--- src/rtl/pc_seq_pkg.sv ---
// pc_seq_pkg: shared widths, reset/vector defaults and SEQ_state encodings
// for the program-counter sequencer. Revision: 1.0
`default_nettype none

package pc_seq_pkg;

  localparam int         SEQ_PC_W       = 8;
  localparam logic [7:0] SEQ_RESET_PC   = 8'h00;
  localparam logic [7:0] SEQ_EXC_VECTOR = 8'hF0;

  typedef enum logic [1:0] {
    ST_ACTIVE = 2'b00,
    ST_LOAD   = 2'b01,
    ST_HALT   = 2'b10
  } seq_state_e;

  localparam logic [1:0] SEQ_ACTIVE = 2'b00;
  localparam logic [1:0] SEQ_LOAD   = 2'b01;
  localparam logic [1:0] SEQ_HALT   = 2'b10;

endpackage

`default_nettype wire

--- src/rtl/btn_sync.sv ---
// btn_sync: 2-flop synchronizer for an asynchronous button level followed by
// a one-cycle rising-edge pulse. Revision: 1.0
`default_nettype none

module btn_sync (
  input  logic clk_i,
  input  logic rst_i,
  input  logic btn_i,
  output logic pulse_o
);

  logic s1_q;
  logic s2_q;
  logic prev_q;

  always_ff @(posedge clk_i) begin
    if (rst_i) begin
      s1_q   <= 1'b0;
      s2_q   <= 1'b0;
      prev_q <= 1'b0;
    end else begin
      s1_q   <= btn_i;
      s2_q   <= s1_q;
      prev_q <= s2_q;
    end
  end

  assign pulse_o = s2_q & ~prev_q;

endmodule

`default_nettype wire

--- src/rtl/pc_sequencer.sv ---
// pc_sequencer: PC/EPC owner, next-PC select, load/step/run control and
// exception stop or vector (macro SEQ_EXC_VECTOR_EN selects vectoring). Revision: 1.0
`default_nettype none

module pc_sequencer
  import pc_seq_pkg::*;
#(
  parameter int              PC_W       = SEQ_PC_W,
  parameter logic [PC_W-1:0] RESET_PC   = PC_W'(SEQ_RESET_PC),
  parameter logic [PC_W-1:0] EXC_VECTOR = PC_W'(SEQ_EXC_VECTOR)
) (
  input  logic            SYS_clk,
  input  logic            SYS_rst,
  input  logic            SYS_load,
  input  logic [PC_W-1:0] SYS_pc_val,
  input  logic            SYS_step,
  input  logic            SYS_run_mode,
  input  logic            EH_flag,
  input  logic            Jump,
  input  logic            Branch,
  input  logic            Zero,
  input  logic [PC_W-1:0] Imm_branch,
  input  logic [PC_W-1:0] Imm_jump,
  output logic [PC_W-1:0] PC,
  output logic [PC_W-1:0] EPC,
  output logic            Commit_en,
  output logic            EH_led,
  output logic [1:0]      SEQ_state
);

`ifdef SEQ_EXC_VECTOR_EN
  localparam logic VEC_EN = 1'b1;
`else
  localparam logic VEC_EN = 1'b0;
`endif

  localparam logic [PC_W-1:0] PC_ONE = PC_W'(1);

  logic [PC_W-1:0] pc_q, pc_d;
  logic [PC_W-1:0] epc_q, epc_d;
  logic            led_q, led_d;
  logic [1:0]      state_q, state_d;

  logic            load_edge;
  logic            step_edge;
  logic            advance;
  logic [PC_W-1:0] pc_inc;
  logic [PC_W-1:0] next_pc;

  btn_sync u_load_sync (
    .clk_i   (SYS_clk),
    .rst_i   (SYS_rst),
    .btn_i   (SYS_load),
    .pulse_o (load_edge)
  );

  btn_sync u_step_sync (
    .clk_i   (SYS_clk),
    .rst_i   (SYS_rst),
    .btn_i   (SYS_step),
    .pulse_o (step_edge)
  );

  assign pc_inc = pc_q + PC_ONE;

  always_comb begin
    next_pc = pc_inc;
    if (Jump) begin
      next_pc = pc_inc + Imm_jump;
    end else if (Branch && Zero) begin
      next_pc = pc_inc + Imm_branch;
    end
  end

  assign advance   = (state_q == SEQ_ACTIVE) && (SYS_run_mode || step_edge);
  assign Commit_en = advance && !EH_flag;

  always_comb begin
    pc_d    = pc_q;
    epc_d   = epc_q;
    led_d   = led_q;
    state_d = state_q;
    if (load_edge) begin
      pc_d    = SYS_pc_val;
      led_d   = 1'b0;
      state_d = SEQ_LOAD;
    end else if (advance && EH_flag) begin
      epc_d   = pc_q;
      led_d   = 1'b1;
      pc_d    = VEC_EN ? EXC_VECTOR : pc_q;
      state_d = VEC_EN ? SEQ_ACTIVE : SEQ_HALT;
    end else if (advance) begin
      pc_d = next_pc;
    end else if (state_q != SEQ_ACTIVE && state_q != SEQ_HALT) begin
      // LOAD lasts one cycle; the unused encoding also falls back to ACTIVE
      state_d = SEQ_ACTIVE;
    end
  end

  always_ff @(posedge SYS_clk) begin
    if (SYS_rst) begin
      pc_q    <= RESET_PC;
      epc_q   <= '0;
      led_q   <= 1'b0;
      state_q <= SEQ_ACTIVE;
    end else begin
      pc_q    <= pc_d;
      epc_q   <= epc_d;
      led_q   <= led_d;
      state_q <= state_d;
    end
  end

  assign PC        = pc_q;
  assign EPC       = epc_q;
  assign EH_led    = led_q;
  assign SEQ_state = state_q;

endmodule

`default_nettype wire

--- config.mk ---
export PLATFORM = ihp-sg13g2
export DESIGN_NAME = pc_sequencer
export DESIGN_NICKNAME = d
export VERILOG_FILES = /design/src/rtl/pc_seq_pkg.sv /design/src/rtl/btn_sync.sv /design/src/rtl/pc_sequencer.sv
export SDC_FILE = /design/constraint.sdc
export NUM_CORES = 1
export LEC_CHECK = 0
export ABC_AREA = 1
export BUFFER_PORTS_ARGS = -buffer_cell sg13g2_buf_2
export CORE_MARGIN = 20
export CORE_UTILIZATION = 55
export CTS_BUF_LIST = sg13g2_buf_4
export DETAILED_ROUTE_END_ITERATION = 8
export PLACE_DENSITY = 0.83
export SYNTH_ARGS = -nofsm -noshare
export SYNTH_HDL_FRONTEND = slang
export SYNTH_SLANG_ARGS = --single-unit
--- constraint.sdc ---
create_clock -name SYS_clk -period 2.38 [get_ports SYS_clk]
set_input_delay 0.119 -clock SYS_clk [delete_from_list [all_inputs] [get_ports SYS_clk]]
set_output_delay 0.119 -clock SYS_clk [all_outputs]
set_load 0.1 [all_outputs]
==> results.cfg <==
[synth]
synthFlopType = dfrbpq_1
synth-seq-cells = 25
yosysTopAreaCell = dfrbpq_1
synth_common_cells = nand2_1 (38), a21oi_1 (34), inv_1 (30), o21ai_1 (26), dfrbpq_1 (25)
synth_area_um2 = 3114
yosysSeqAreaShare_pct = 39.34
yosysTopAreaCellShare_pct = 39.34
synth_most_common_cell = nand2_1
synth_cells = 235
yosys_warnings = 1
yosysUniqueCellTypes = 24
yosys-top-cells-area = dfrbpq_1 (39%), a21oi_1 (9.9%), nand2_1 (8.9%)
syn_area_per_cell_um2 = 13.25

[floorplan]
io_pins = 53
n_tap_cell = 0
die_w_um = 115.2
die_h_um = 115.2
placementRows = 19
fp.coreArea_um2 = 5378
start_util_pct = 57.89
die_area_um2 = 13280

[critical_path]
cp_max_fo = 8
cp_data_arrival_time_ps = 2120
worst-r2r-cell-count = 16
cp.required_ps = 2460
crit_path_start_kind = flip-flop
critPathKind = reg2reg
worstSetupEndpointType = flip-flop

[detailed_routing]
wl_metal4_um = 98
drc_errors = 0
avgRoutedWirePerCell_um = 20.01
drtPass1Iterations = 4
vias = 1680
drtAntennaViolNets = 0
vias_per_cell = 5.234
drt-total-wl_um = 6424
wl_metal3_um = 2879
drt_iter0_drc = 71
metal2Wirelength_um = 3446

[sta]
slew_violations = 0
max_freq_ghz = 0.4898
timing.final.ws_setup_ps = 338.3
slew_headroom_pct = 86.65
max_slew.worst_pin.slew_ps = 334.7
layout_min_cycle_time_ps = 2042
fin_crit_sh_pct = 85.79
rsz0062_at_grt = no
setup_viol = 0
finalHoldViolCount = 0
fin_setup_tns_ps = 0
drv_fanout = 0
finClkSkew_ps = 4.075

[power]
power.density_cell_area_nw_per_um2 = 282.0
max-vdd-ir-drop_mv = 2.608
power.leakage_uw = 0.1154
power_uw = 1084

[clocking]
clock_sinks = 25
cts_tree = done
htree_num_levels = 2
numCtsBuffers = 5
cts_root_buf = buf_4
cts_setup_buffers = 0
clkTransAtPathRegs_ps = 50
cts.path.max_buffers = 2
post_cts_resized = 0
hold_buffers = 0
clk_latency_ps = 190

[placement]
io_buffer_count = 52
place_ws_ps = 360.1
placed_area_um2 = 3756
place_hpwl_um = 5481
gp_congestion = 0.5409

[min_path]
min_delay_path_depth = 2
min_path_type = in2reg

[global_route]
grt_pass1_vias = 1735
metal4_usage_pct = 0
grt_usage_pct = 6.860
grt_pass1_wl_um = 10470
grt_max_degree = 9
use_metal2_pct = 17.35
antenna_found_initial = 0
busiest_layer = Metal2
grt-ovfl-total = 0
grtUsagemetal3_pct = 10.92

[finish]
finalInstanceArea_um2 = 3845
areaGrowthSynthToFinish_pct = 23.48
drive_gt1_share_pct = 21.50
n_antenna_cell = 0
nNetsFinal = 353
n_fill_cell = 271

[flow_run]
maxCapViolations = 0

[status]
status = finished clean
==> state kept, by name (all words and copies together), names as in the netlist <==
name	cells
u_load_sync.prev_q	1
PC	8
u_step_sync.s1_q	1
SEQ_state	2
u_load_sync.s1_q	1
EH_led	1
u_step_sync.prev_q	1
u_load_sync.s2_q	1
u_step_sync.s2_q	1
EPC	8
==> metal layers <==
layer / share of wire [%] / vias up
Metal4: 1.5 / 0
Metal5: 0 / -
Metal3: 45 / 29
Metal1: - / 926
Metal2: 54 / 725
==> power breakdown <==
| group | switching (µW) | internal [µW] |
|---|---|---|
| clock | 89.0 | 81.4 |
| combinational | 208 | 89.7 |
| sequential | 12.7 | 603 |
| total | 310 | 774 |
==> stage by stage <==
stage          instances  util [%]  hold WS [ps]
6_report             321     71.49         74.05
5_1_grt              321     71.49         59.71
4_1_cts              321     71.49         69.94
3_5_place_dp         313     69.84         251.5
3_3_place_gp         313     69.84         248.1
2_1_floorplan        259         -         168.9
==> cell families (layout without fill, tap and decap cells) <==
| group | after synthesis | after routing | share of synthesized area (%) |
|---|---|---|---|
| buffers and inverters | 36 | 98 | 7.226 |
| and+or+nand+nor | 82 | 82 | 21.56 |
| AOI/OAI and AO/OA | 68 | 68 | 20.92 |
| xor gates and xnor gates | 23 | 23 | 10.72 |
| DFF | 25 | 25 | 39.34 |
| other | 1 | 25 | 0.2331 |
==> critical path, cell delays in order, from the launching register on <==
cell      delay [ps]
dfrbpq_1         190
buf_1            180
nand3_1          220
nand2b_1         150
nand2b_2         140
xnor2_1          200
xor2_1           200
nand2_1           90
nand2_2           50
nand2_2           70
nand3_1           60
nand2_2           60
o21ai_1          100
nand2_1           90
nand2_2           40
nand2_2           50
a21oi_2           50
==> layout make-up <==
class	count	area (µm²)	area share (%)
Sequential cell	25	1225	31.85
Inverter	30	163.3	4.247
Timing Repair Buffer	60	529.8	13.78
Tie cell	25	181.4	4.719
Clock buffer	5	72.58	1.888
Clock inverter	3	16.33	0.4247
Multi-Input combinational cell	173	1657	43.09
==> layout by cell type, fill, tap and decap left out <==
cell,synthesis,final
a21o_1,1,1
a21oi_1,34,34
a21oi_2,3,3
a221oi_1,2,2
a22oi_1,2,2
buf_1,4,8
buf_2,1,52
buf_4,0,5
dfrbpq_1,25,25
inv_1,30,33
nand2_1,38,38
nand2_2,6,6
nand2b_1,3,3
nand2b_2,1,1
nand3_1,7,7
nor2_1,13,13
nor2_2,2,2
nor2b_1,9,9
nor3_1,2,2
o21ai_1,26,26
or2_1,1,1
tiehi,1,25
xnor2_1,18,18
xor2_1,5,5
==> path summary, 6_finish.rpt <==
path / from / end / slack [ps]
worst max-delay path: PC[0] / PC[7] / 340
worst min-delay path: SYS_step / u_step_sync.s1_q / 70
worst max register to register: PC[0] / PC[7] / 340
worst min register to register: u_step_sync.s1_q / u_step_sync.s2_q / 260
Note: power is estimated with default switching activity, not from simulation.
